<file path="src/rtl/fifo_pkg.sv">
// fifo_pkg: shared default parameters for all FIFO users
package fifo_pkg;
  localparam int FIFO_DWIDTH       = 8;
  localparam int FIFO_AWIDTH       = 4;
  localparam int FIFO_ALMOST_FULL  = 12;
  localparam int FIFO_ALMOST_EMPTY = 2;
endpackage

</file>
<file path="src/rtl/ram_memory.sv">
// ram_memory: simple dual-port RAM, registered read, old data on read-during-write
module ram_memory
  import fifo_pkg::*;
#(
  parameter int DWIDTH = FIFO_DWIDTH,
  parameter int AWIDTH = FIFO_AWIDTH
) (
  input  logic              clk_i,
  input  logic              wren_i,
  input  logic [AWIDTH-1:0] wraddr_i,
  input  logic [DWIDTH-1:0] data_i,
  input  logic [AWIDTH-1:0] rdaddr_i,
  output logic [DWIDTH-1:0] q_o
);
  logic [DWIDTH-1:0] mem [2**AWIDTH];
  // nonblocking write and read in one block give old data on same-address collisions
  always_ff @(posedge clk_i) begin
    if (wren_i) mem[wraddr_i] <= data_i;
    q_o <= mem[rdaddr_i];
  end
endmodule

</file>
<file path="src/rtl/fifo_showahead.sv">
// fifo_showahead: show-ahead FIFO control with pointers, occupancy and flags over a registered-read RAM
module fifo_showahead
  import fifo_pkg::*;
#(
  parameter int DWIDTH       = FIFO_DWIDTH,
  parameter int AWIDTH       = FIFO_AWIDTH,
  parameter int ALMOST_FULL  = FIFO_ALMOST_FULL,
  parameter int ALMOST_EMPTY = FIFO_ALMOST_EMPTY
) (
  input  logic              clk_i,
  input  logic              srst_i,
  input  logic [DWIDTH-1:0] data_i,
  input  logic              wrreq_i,
  input  logic              rdreq_i,
  output logic [DWIDTH-1:0] q_o,
  output logic              empty_o,
  output logic              full_o,
  output logic [AWIDTH:0]   usedw_o,
  output logic              almost_full_o,
  output logic              almost_empty_o
);
  localparam logic [AWIDTH:0] DEPTH = {1'b1, {AWIDTH{1'b0}}};
  localparam logic [AWIDTH:0] AF    = (AWIDTH+1)'(ALMOST_FULL);
  localparam logic [AWIDTH:0] AE    = (AWIDTH+1)'(ALMOST_EMPTY);
  logic [AWIDTH:0] wr_ptr_q, wr_ptr_d, rd_ptr_q, rd_ptr_d, usedw_q, usedw_d;
  logic empty_q, empty_d, full_q, full_d, af_q, af_d, ae_q, ae_d;
  logic wr_acc, rd_acc;
  // accept requests, advance pointers; empty compares against the pre-edge write pointer so a fresh word waits one edge
  always_comb begin
    wr_acc   = wrreq_i & ~full_q;
    rd_acc   = rdreq_i & ~empty_q;
    wr_ptr_d = wr_ptr_q + {{AWIDTH{1'b0}}, wr_acc};
    rd_ptr_d = rd_ptr_q + {{AWIDTH{1'b0}}, rd_acc};
    usedw_d  = wr_ptr_d - rd_ptr_d;
    empty_d  = rd_ptr_d == wr_ptr_q;
    full_d   = usedw_d == DEPTH;
    af_d     = usedw_d >= AF;
    ae_d     = usedw_d < AE;
  end
  // state registers with synchronous reset discarding all contents
  always_ff @(posedge clk_i) begin
    if (srst_i) begin
      wr_ptr_q <= '0;
      rd_ptr_q <= '0;
      usedw_q  <= '0;
      empty_q  <= 1'b1;
      full_q   <= 1'b0;
      af_q     <= 1'b0;
      ae_q     <= 1'b1;
    end else begin
      wr_ptr_q <= wr_ptr_d;
      rd_ptr_q <= rd_ptr_d;
      usedw_q  <= usedw_d;
      empty_q  <= empty_d;
      full_q   <= full_d;
      af_q     <= af_d;
      ae_q     <= ae_d;
    end
  end
  ram_memory #(.DWIDTH(DWIDTH), .AWIDTH(AWIDTH)) u_ram (
    .clk_i    (clk_i),
    .wren_i   (wr_acc & ~srst_i),
    .wraddr_i (wr_ptr_q[AWIDTH-1:0]),
    .data_i   (data_i),
    .rdaddr_i (rd_ptr_d[AWIDTH-1:0]),
    .q_o      (q_o)
  );
  assign empty_o        = empty_q;
  assign full_o         = full_q;
  assign usedw_o        = usedw_q;
  assign almost_full_o  = af_q;
  assign almost_empty_o = ae_q;
endmodule
</file>
<file path="config.mk">
export PLATFORM = ihp-sg13g2
export DESIGN_NAME = fifo_showahead
export DESIGN_NICKNAME = d
export VERILOG_FILES = /design/src/rtl/fifo_pkg.sv /design/src/rtl/ram_memory.sv /design/src/rtl/fifo_showahead.sv
export SDC_FILE = /design/constraint.sdc
export NUM_CORES = 1
export LEC_CHECK = 0
export BUFFER_PORTS_ARGS = -buffer_cell sg13g2_buf_4
export CORE_ASPECT_RATIO = 1.75
export CORE_MARGIN = 20
export CORE_UTILIZATION = 56
export CTS_BUF_LIST = sg13g2_buf_8
export DETAILED_ROUTE_END_ITERATION = 12
export PLACE_DENSITY_LB_ADDON = 0.05
export SLEW_MARGIN = 15
export SYNTH_ARGS = -nofsm -noshare
export SYNTH_HDL_FRONTEND = slang
export SYNTH_HIERARCHICAL = 1
export SYNTH_SLANG_ARGS = --single-unit
export TNS_END_PERCENT = 20
</file>
<file path="constraint.sdc">
create_clock -name clk_i -period 1.4 [get_ports clk_i]
set_input_delay 0.07 -clock clk_i [delete_from_list [all_inputs] [get_ports clk_i]]
set_output_delay 0.07 -clock clk_i [all_outputs]
set_load 0.05 [all_outputs]
</file>
==> run_results.csv, run 1 <==
group,metric,value,unit
timing,skew,5.53,ps
critical_path,critPathArrivalTime,1630,ps
place,dpl_worst_slack,-128,ps
timing,maxSlewViolCount,0,
critical_path,cp_max_fo,3,
timing,finalCriticalPeriod,1470,ps
critical_path,cp-start-kind,"flop",
drt,drtPass1Iterations,4,
layout,multiInputGateArea,5250,µm²
drt,wl_per_cell,27.8,µm
global_routing,top_usage_layer,"Metal2",
timing,slew_headroom,90.7,%
clock_tree,cts_tree,"done",
clock_tree,cts_buffers,49,
layout,fillCellCount,989,
global_routing,use_metal4,0,%
timing,post-route-period-util,105,%
critical_path,r2r-start,"empty_o$_SDFF_PP1_",
layout,regArea,7600,µm²
synth,synth_cell_types,37,
layout,fin_util,73.0,%
hold_path,hold_path_startpoint,"data_i[4]",
clock_tree,clock-sinks,155,
global_routing,antenna_found_initial,0,
floorplanning,initial_core_util,57.5,%
synth,syn_avg_cell_area,25.7,µm²
drt,drc,0,
place,hpwl,17100,µm
synth,netlist_area,13400,µm²
synth,ys_warn_count,4,
timing,final.setup.worst_slack,-67.0,ps
global_routing,grt_max_degree,17,
synth,ys_seq_area_share,56.6,%
floorplanning,io_pins,29,
critical_path,crit_start,"empty_o$_SDFF_PP1_",
floorplanning,die-area,38500,µm²
clock_tree,clock_latency,300,ps
hold_path,hp-class,"input port to flop",
synth,synth_seq_cells,155,
timing,worst_pin_slew,233,ps
global_routing,overflow,0,
timing,setup-tns-final,-219,ps
clock_tree,ctsLongestPathBuffers,3,
floorplanning,nWellTaps,0,
critical_path,path_class,"flop to flop",
synth,synthCells,523,
global_routing,grt_usage,8.38,%
critical_path,critPathCaptureType,"flop",
clock_tree,cts_root_buffer,"buf_8",
power,finalPower,12.5,mW
critical_path,crit_required,1560,ps
power,power_per_cell_area,735,nW/µm²
layout,synthToLayoutAreaGrowth,27.0,%
layout,final_net_count,854,
floorplanning,die_h,245,µm
global_routing,grt.metal2_usage,23.6,%
timing,fmax,682,MHz
timing,hold_viol_final,0,
timing,drv_fanout,1,
drt,drtIter0Drc,298,
floorplanning,die_w,157,µm
drt,final_antenna_net_count,0,
global_routing,use_metal3,11.1,%
global_routing,grt_pass1_vias,5176,
layout,diodes,0,
flow_run,maxCapViolations,0,
timing,setup-violations-final,4,
floorplanning,rows,53,
layout,drive_gt1_share,20.2,%
clock_tree,htree_levels,5,
synth,ys.flop_type,"dfrbpq_1",
place,place.gp.congestion,0.492,
drt,viasPerCell,5.85,
floorplanning,core_region_area,23400,µm²
timing,rsz0062_at_grt,"true",
global_routing,grt_pass1_wl,36100,µm
layout,stdcell_area,17100,µm²
drt,dr_total_vias,4945,
outcome,failed_checks,"max-fanout violations, negative setup slack",
outcome,outcome,"complete, but fails checks",
clock_tree,clkTransAtPathRegs,30,ps
drt,routed_wirelength,23500,µm
place,io_buffers,28,
place,place_area,15300,µm²
power,power.leakage,519,nW
power,ir_drop,9.01,mV
==> path summary, 6_finish.rpt <==
check / to / slack [ps] / depth (start not counted)
setup / recovery: full_o$_SDFF_PP0_ / -70 / 8
hold / removal: u_ram/mem[11][4]$_DFFE_PP_ / 140 / 3
setup reg to reg: full_o$_SDFF_PP0_ / -70 / 8
hold reg to reg: u_ram/mem[3][5]$_DFFE_PP_ / 310 / 1
==> cells in the final DEF (no fill, tap or decap), types with 9 or more instances in the layout <==
cell type	netlist	final
nor2_1	25	23
nand2_1	16	13
mux4_1	32	32
dfrbpq_1	155	153
tiehi	2	155
buf_1	21	82
buf_2	7	18
buf_4	8	42
a22oi_1	17	17
buf_8	12	60
mux2_2	16	16
inv_1	7	9
xnor2_1	19	19
mux2_1	112	112
==> area by class of cell <==
cell class,instances,area share (%)
repair buffers,163,10.8
inverters,7,0.266
flip-flops and latches,155,44.6
multi-input cells,311,30.8
clock inverters,6,0.192
clock buffers,49,6.78
tie cells,155,6.60
==> critical path: stages (launching register included) <==
cell and delay [ps]:
dfrbpq_2 190, nand3b_1 160, xor2_1 160, buf_2 110
nor4_2 140, a21oi_2 70, a221oi_1 210, o21ai_1 120
a221oi_1 160
==> flip-flops by register name (all words and copies together), names as in the netlist <==
signal / count
almost_empty_o: 1
almost_full_o: 1
empty_o: 1
full_o: 1
rd_ptr_q: 5
u_ram/mem: 128
u_ram/q_o: 8
usedw_o: 5
wr_ptr_q: 5
==> synth_stat cells, drive strengths merged (4+ instances only) <==
cell	instances	area, µm²
nand2	16	116
nor2	26	192
nand2b	4	36.3
and2	4	36.3
a221oi	5	72.6
a21oi	4	41.7
inv	7	38.1
xnor2	19	276
dfrbpq	155	7590
buf	48	615
a21o	4	50.8
nand3b	5	63.5
mux2	128	2350
xor2	4	58.1
nand3	4	36.3
nor3	13	140
nor2b	10	94.3
a22oi	17	184
nor4	5	65.3
mux4	32	1220
==> metal layers <==
metal   share of wire (%)  routed length (µm)  vias to the layer above
Metal1                  -                   -                     2548
Metal2                 60               14100                     2284
Metal3                 37                8800                      109
Metal4                2.4                 573                        4
Metal5              0.055                  13                        -
==> where the power goes <==
part	total [mW]	internal (mW)	switching, mW
clock network	3.90	2.57	1.33
registers	6.91	6.74	0.169
logic	1.72	0.891	0.831
total	12.5	10.2	2.33
==> stage by stage <==
step,cells,hold WS (ps)
2_1_floorplan,676,134
3_3_place_gp,754,224
3_5_place_dp,754,222
4_1_cts,833,132
5_1_grt,846,138
6_report,846,136
==> what timing repair did <==
action / in CTS / in global routing
pin swaps: 12 / 24
setup buffers: 17 / 14
setup endpoints to repair: 71 / 132
endpoints found under the hold margin: 27 / 0
gates resized for setup: 14 / 25
hold buffers: 8 / 0
==> cell families after synthesis <==
group	after synthesis	share of synthesized area [%]
other	2	0.108
DFF	155	56.6
xor gates and xnor gates	23	2.49
buffers and inverters	55	4.87
AOI/OAI and AO/OA	33	2.81
and+or+nand+nor	95	6.58
muxes	160	26.6
Power figures use the tool's default switching activity.
==> inputs of run 2 (changes only) <==
SYNTH_HIERARCHICAL = unset   (was 1)
==> run 2 against run 1 <==
  * The flow still finishes with violations (max-fanout violations, negative setup slack)
  * Synthesized area is 1.6% lower
  * Maximum frequency is 5.9% lower
  * Worst setup slack worse by 93 ps
  * Global-route usage hardly changed
  * Combinational power is 6% lower
  * First-iteration DRC count is 18% lower
  * Routed wire length is 2.3% lower
  * Non-clock buffer count is 19 lower
  * Sequential power is 0.6% higher
  * Die area is 1.2% lower
  * Sequential cell count stayed put
==> run_results.csv, run 2 <==
group,metric,value,unit
global_routing,grt_max_degree,17,
critical_path,path_class,"flop to flop",
global_routing,antenna_found_initial,0,
critical_path,critPathArrivalTime,1710,ps
timing,skew,7.55,ps
timing,drv_fanout,1,
synth,synthMostInstantiatedCell,"dfrbpq_1",
power,internal_power,10.2,mW
drt,wl_metal4,698,µm
layout,drive_gt1_share,16.9,%
timing,fmax,641,MHz
synth,synth_top_cells_by_area,"dfrbpq_1 (57%), mux2_1 (20%), mux4_1 (9.8%)",
floorplanning,rows,53,
outcome,failed_checks,"max-fanout violations, negative setup slack",
layout,stdcell_area,17000,µm²
timing,hold_viol_final,0,
synth,syn_avg_cell_area,26.3,µm²
place,io_buffers,28,
layout,fillCellCount,970,
flow_run,maxCapViolations,0,
drt,drc,0,
floorplanning,io_pins,29,
global_routing,grt_usage,8.40,%
place,hpwl,17000,µm
timing,hold_slack,137,ps
drt,final_antenna_net_count,0,
drt,viasPerCell,5.75,
floorplanning,core_region_area,23200,µm²
clock_tree,cts_buffers,49,
clock_tree,clock-sinks,155,
clock_tree,ctsLongestPathBuffers,3,
layout,layout_common_cells,"tiehi (155), dfrbpq_1 (153), mux2_1 (146), buf_8 (63), buf_1 (61)",
clock_tree,htree_levels,5,
clock_tree,cts_root_buffer,"buf_8",
clock_tree,clkTransAtPathRegs,30,ps
timing,setup-tns-final,-601,ps
power,power_per_cell_area,736,nW/µm²
synth,yosysTopAreaCell,"dfrbpq_1",
hold_path,hp-class,"input port to flop",
timing,post-route-period-util,111,%
critical_path,cp_max_fo,4,
critical_path,rrSetupSlack,-160,ps
layout,fin_util,73.3,%
critical_path,crit_required,1550,ps
timing,setup-violations-final,9,
layout,final_cells,806,
synth,synth_cell_types,34,
critical_path,r2r-end,"full_o$_SDFF_PP0_",
hold_path,min_delay_path_depth,3,
layout,diodes,0,
timing,rsz0062_at_grt,"true",
power,finalPower,12.5,mW
critical_path,critPathCaptureType,"flop",
hold_path,min_to,"u_ram.mem[10][3]$_DFFE_PP_",
global_routing,overflow,0,
drt,drtPass1Iterations,4,
floorplanning,die-area,38000,µm²
outcome,outcome,"complete, but fails checks",
timing,slew_headroom,90.7,%
place,dpl_worst_slack,-137,ps
timing,maxSlewViolCount,0,
place,place.gp.congestion,0.476,
power,power.leakage,516,nW
timing,worst_pin_slew,233,ps
drt,dr_total_vias,4635,
hold_path,hold_path_startpoint,"data_i[3]",
place,place_inst,725,
synth,synth_top_area_share,57.5,%
global_routing,grt_pass1_vias,4948,
clock_tree,clock_latency,300,ps
layout,synthToLayoutAreaGrowth,28.5,%
drt,dr_wl_metal3,8970,µm
drt,routed_wirelength,23000,µm
synth,synthCells,503,
floorplanning,die_h,243,µm
place,place_area,15300,µm²
power,ir_drop,7.86,mV
critical_path,cp-start-kind,"flop",
synth,synthTopCellsByCount,"dfrbpq_1 (155), mux2_1 (146), buf_1 (37)",
critical_path,reg2regPathDepth,9,
power,pwr-share-clk,31.4,%
layout,largest_reg_flops,128,
critical_path,crit_start,"empty_o$_SDFF_PP1_",
floorplanning,initial_core_util,57.0,%
synth,ys_warn_count,1,
synth,synth_seq_cells,155,
power,p_switching,2.31,mW
drt,wl_metal2,13300,µm
power,power_frac_seq,55.6,%
floorplanning,nWellTaps,0,
synth,ys.flop_type,"dfrbpq_1",
drt,drtIter0Drc,243,
floorplanning,die_w,156,µm
timing,final.setup.worst_slack,-160,ps
synth,ys_seq_area_share,57.5,%
synth,netlist_area,13200,µm²
timing,finalCriticalPeriod,1560,ps
clock_tree,cts_tree,"done",
power,pwr-share-comb,13.0,%
global_routing,grt_pass1_wl,35100,µm
critical_path,r2r-start,"empty_o$_SDFF_PP1_",
layout,largest-register,"u_ram.mem",
power,switching_share,18.5,%
layout,final_net_count,815,
drt,wl_per_cell,28.5,µm
layout,final_common_cell,"tiehi",
layout,reg_top3,"u_ram.mem: 128 flops, u_ram.q_o: 8 flops",
[run 2: changes by cell type in the layout (fill, tap and decap cells not counted), moves of 6 or more]
cell,change
o21ai_1,+6
a22oi_1,-17
xor2_1,+7
buf_1,-21
and2_1,+6
mux2_1,+34
nor2_1,-8
mux2_2,-16
[run 2: cell families (layout without fill, tap and decap cells)]
kind of cell / count (synthesis) / after routing / share of synthesized area (%)
xor+xnor: 26 / 26 / 2.86
buf+inv: 53 / 202 / 3.51
flops: 155 / 155 / 57.5
mux: 180 / 180 / 29.8
simple gates: 71 / 71 / 4.93
compound gates: 17 / 17 / 1.35
other cells: 1 / 155 / 0.0549
[run 2: metal layers]
layer / GRT usage (%) / share of wire [%] / vias to the layer above
Metal5: 0 / 0 / -
Metal4: 0.0965 / 3.0 / 0
Metal3: 11.8 / 39 / 85
Metal2: 23.0 / 58 / 2129
Metal1: - / - / 2421
[run 2: worst max-delay path by stage]
stage,end,cells past startpoint
6_report,full_o$_SDFF_PP0_,9
5_1_grt,full_o$_SDFF_PP0_,9
4_1_cts,full_o$_SDFF_PP0_,9
3_5_place_dp,full_o$_SDFF_PP0_,9
3_3_place_gp,u_ram.q_o[7]$_DFF_P_,9
2_1_floorplan,full_o$_SDFF_PP0_,8
[run 2: power groups by stage]
stage	registers [mW]	logic [mW]	clock network, mW
floorplan	7.18	0.887	0
global placement	7.00	1.51	0
detailed placement	7.01	1.54	0
CTS	6.96	1.58	3.96
global route	6.99	1.74	4.15
finish	6.95	1.62	3.93
[run 2: final cells by class]
type / count / area [µm²] / area share (%)
tie: 155 / 1120 / 6.63
sequential: 155 / 7600 / 44.7
clock inverter: 5 / 27.2 / 0.160
multi-input combinational: 294 / 5170 / 30.5
inverter: 4 / 21.8 / 0.128
timing repair buffer: 144 / 1880 / 11.1
clock buffer: 49 / 1160 / 6.81
[run 2: what timing repair did]
action / CTS / global route
resized for setup: 4 / 29
setup buffers: 10 / 11
hold buffers: 8 / 0
cloned: 0 / 0
endpoints found under the setup margin: 25 / 47
hold endpoints to repair: 23 / 0
pin swaps: 8 / 16
[run 2: worst max-delay path: stages (launching register included)]
cell	delay (ps)
dfrbpq_2	180
nor2b_2	80
buf_2	110
xnor2_1	120
o21ai_1	160
a221oi_1	110
buf_2	120
o21ai_1	170
nand3_1	170
a221oi_1	190
==> inputs of run 3 (changes only) <==
CORE_UTILIZATION = 35   (was 56)
==> run 3 against run 2 <==
  * The run still ends with max-fanout violations, negative setup slack unresolved
  * Sequential share of layout area is 0.12 points lower
  * Routed wire length is 7.9% higher
  * Register-to-register slack hardly changed
  * Total power is 0.38% higher
  * Non-clock buffer count is 8 higher
==> run_results.csv, run 3 (synthesized netlist as in run 2, its figures left out) <==
group,metric,value,unit
layout,final_cells,814,
drt,final_antenna_net_count,0,
drt,drc,0,
critical_path,r2r-end,"full_o$_SDFF_PP0_",
drt,viasPerCell,5.57,
clock_tree,clock-sinks,155,
hold_path,min_delay_path_depth,3,
global_routing,antenna_found_initial,0,
layout,final_net_count,823,
layout,stdcell_area,17000,µm²
critical_path,path_class,"flop to flop",
global_routing,use_metal4,0,%
global_routing,overflow,0,
layout,diodes,0,
timing,skew,4.65,ps
drt,wl_per_cell,30.4,µm
place,place_inst,738,
timing,finalCriticalPeriod,1550,ps
floorplanning,io_pins,29,
clock_tree,ctsLongestPathBuffers,3,
global_routing,grt_usage,6.14,%
global_routing,grt_pass1_vias,4964,
floorplanning,core_region_area,37100,µm²
timing,hold_viol_final,0,
drt,drtPass1Iterations,4,
layout,fillCellCount,2115,
timing,post-route-period-util,111,%
floorplanning,nWellTaps,0,
layout,largest_reg_flops,128,
global_routing,top_usage_layer,"Metal2",
flow_run,maxCapViolations,0,
hold_path,hold_path_startpoint,"srst_i",
layout,multiInputGateArea,5220,µm²
floorplanning,die_h,297,µm
hold_path,hp-class,"input port to flop",
clock_tree,clkTransAtPathRegs,30,ps
critical_path,cp-start-kind,"flop",
timing,slew_headroom,89.5,%
power,power.leakage,1370,nW
outcome,failed_checks,"max-fanout violations, negative setup slack",
floorplanning,rows,67,
drt,drtIter0Drc,195,
critical_path,critPathCaptureType,"flop",
timing,fmax,643,MHz
global_routing,use_metal3,9.20,%
critical_path,crit_required,1560,ps
clock_tree,clock_latency,300,ps
power,ir_drop,5.94,mV
critical_path,rrSetupSlack,-150,ps
layout,reg_top3,"u_ram.mem: 128 flops, u_ram.q_o: 8 flops",
timing,setup-tns-final,-690,ps
place,io_buffers,28,
global_routing,grt_pass1_wl,37200,µm
layout,synthToLayoutAreaGrowth,28.9,%
layout,regArea,7600,µm²
place,place.gp.congestion,0.465,
layout,fin_util,45.9,%
clock_tree,cts_tree,"done",
floorplanning,die-area,55500,µm²
place,dpl_worst_slack,-160,ps
critical_path,cp_max_fo,6,
clock_tree,htree_levels,5,
power,finalPower,12.5,mW
critical_path,reg2regPathDepth,9,
timing,maxSlewViolCount,0,
layout,layout_common_cells,"tiehi (155), dfrbpq_1 (151), mux2_1 (146), buf_1 (73), buf_8 (68)",
timing,setup-violations-final,12,
drt,wl_metal2,14100,µm
clock_tree,cts_root_buffer,"buf_8",
floorplanning,die_w,187,µm
place,place_area,15400,µm²
power,power_per_cell_area,737,nW/µm²
clock_tree,cts_buffers,49,
drt,routed_wirelength,24800,µm
drt,dr_wl_metal3,10200,µm
timing,rsz0062_at_grt,"true",
critical_path,critPathArrivalTime,1710,ps
place,hpwl,18200,µm
global_routing,grt_max_degree,17,
drt,dr_total_vias,4537,
global_routing,grt.metal2_usage,15.9,%
timing,hold_slack,86.6,ps
outcome,outcome,"complete, but fails checks",
timing,worst_pin_slew,262,ps
timing,final.setup.worst_slack,-154,ps
layout,largest-register,"u_ram.mem",
drt,wl_metal4,500,µm
layout,drive_gt1_share,17.6,%
timing,drv_fanout,1,
floorplanning,initial_core_util,35.6,%
critical_path,r2r-start,"empty_o$_SDFF_PP1_",
hold_path,min_to,"wr_ptr_q[1]$_SDFF_PP0_",
layout,final_common_cell,"tiehi",
run 3: cell count changes in the layout (fill, tap and decap cells not counted), sizes merged:
cell         before  now
buf             185  194
dlygate4sd3       8    7
run 3: critical path: stages (launching register included):
cell and delay [ps]:
dfrbpq_2 180, nor2b_2 130, xnor2_1 180, o21ai_1 180
a221oi_1 110, buf_2 120, o21ai_1 150, buf_1 110
nand3_1 100, a221oi_1 160
run 3: power breakdown:
group          internal (mW)  switching (mW)  total (mW)
logic                  0.864           0.798        1.66
clock network           2.57            1.36        3.93
registers               6.77           0.189        6.95
run 3: worst max-delay path by stage:
stage	start	end	slack (ps)	cells past startpoint
floorplan	full_o$_SDFF_PP0_	full_o$_SDFF_PP0_	-100	8
global placement	wr_ptr_q[1]$_SDFF_PP0_	full_o$_SDFF_PP0_	-110	9
detailed placement	wr_ptr_q[0]$_SDFF_PP0_	full_o$_SDFF_PP0_	-160	7
CTS	full_o$_SDFF_PP0_	full_o$_SDFF_PP0_	-130	9
global route	full_o$_SDFF_PP0_	full_o$_SDFF_PP0_	-260	10
finish	empty_o$_SDFF_PP1_	full_o$_SDFF_PP0_	-150	9
run 3: final cells by class:
cell class	instances	area share, %
timing repair buffer	152	11.1
inverter	4	0.128
clock buffer	49	6.79
multi-input combinational	294	30.6
sequential	155	44.6
clock inverter	5	0.160
tie	155	6.60
run 3: routing by layer:
layer / share of wire [%] / vias up
Metal1: - / 2445
Metal5: 0.024 / -
Metal2: 57 / 2027
Metal4: 2.0 / 2
Metal3: 41 / 63
run 3: what timing repair did:
action | CTS | global route
gates resized for setup | 11 | 23
setup buffers | 12 | 7
hold buffers | 7 | 0
endpoints found under the setup margin | 14 | 117
hold endpoints to repair | 21 | 0
pin swaps | 8 | 19
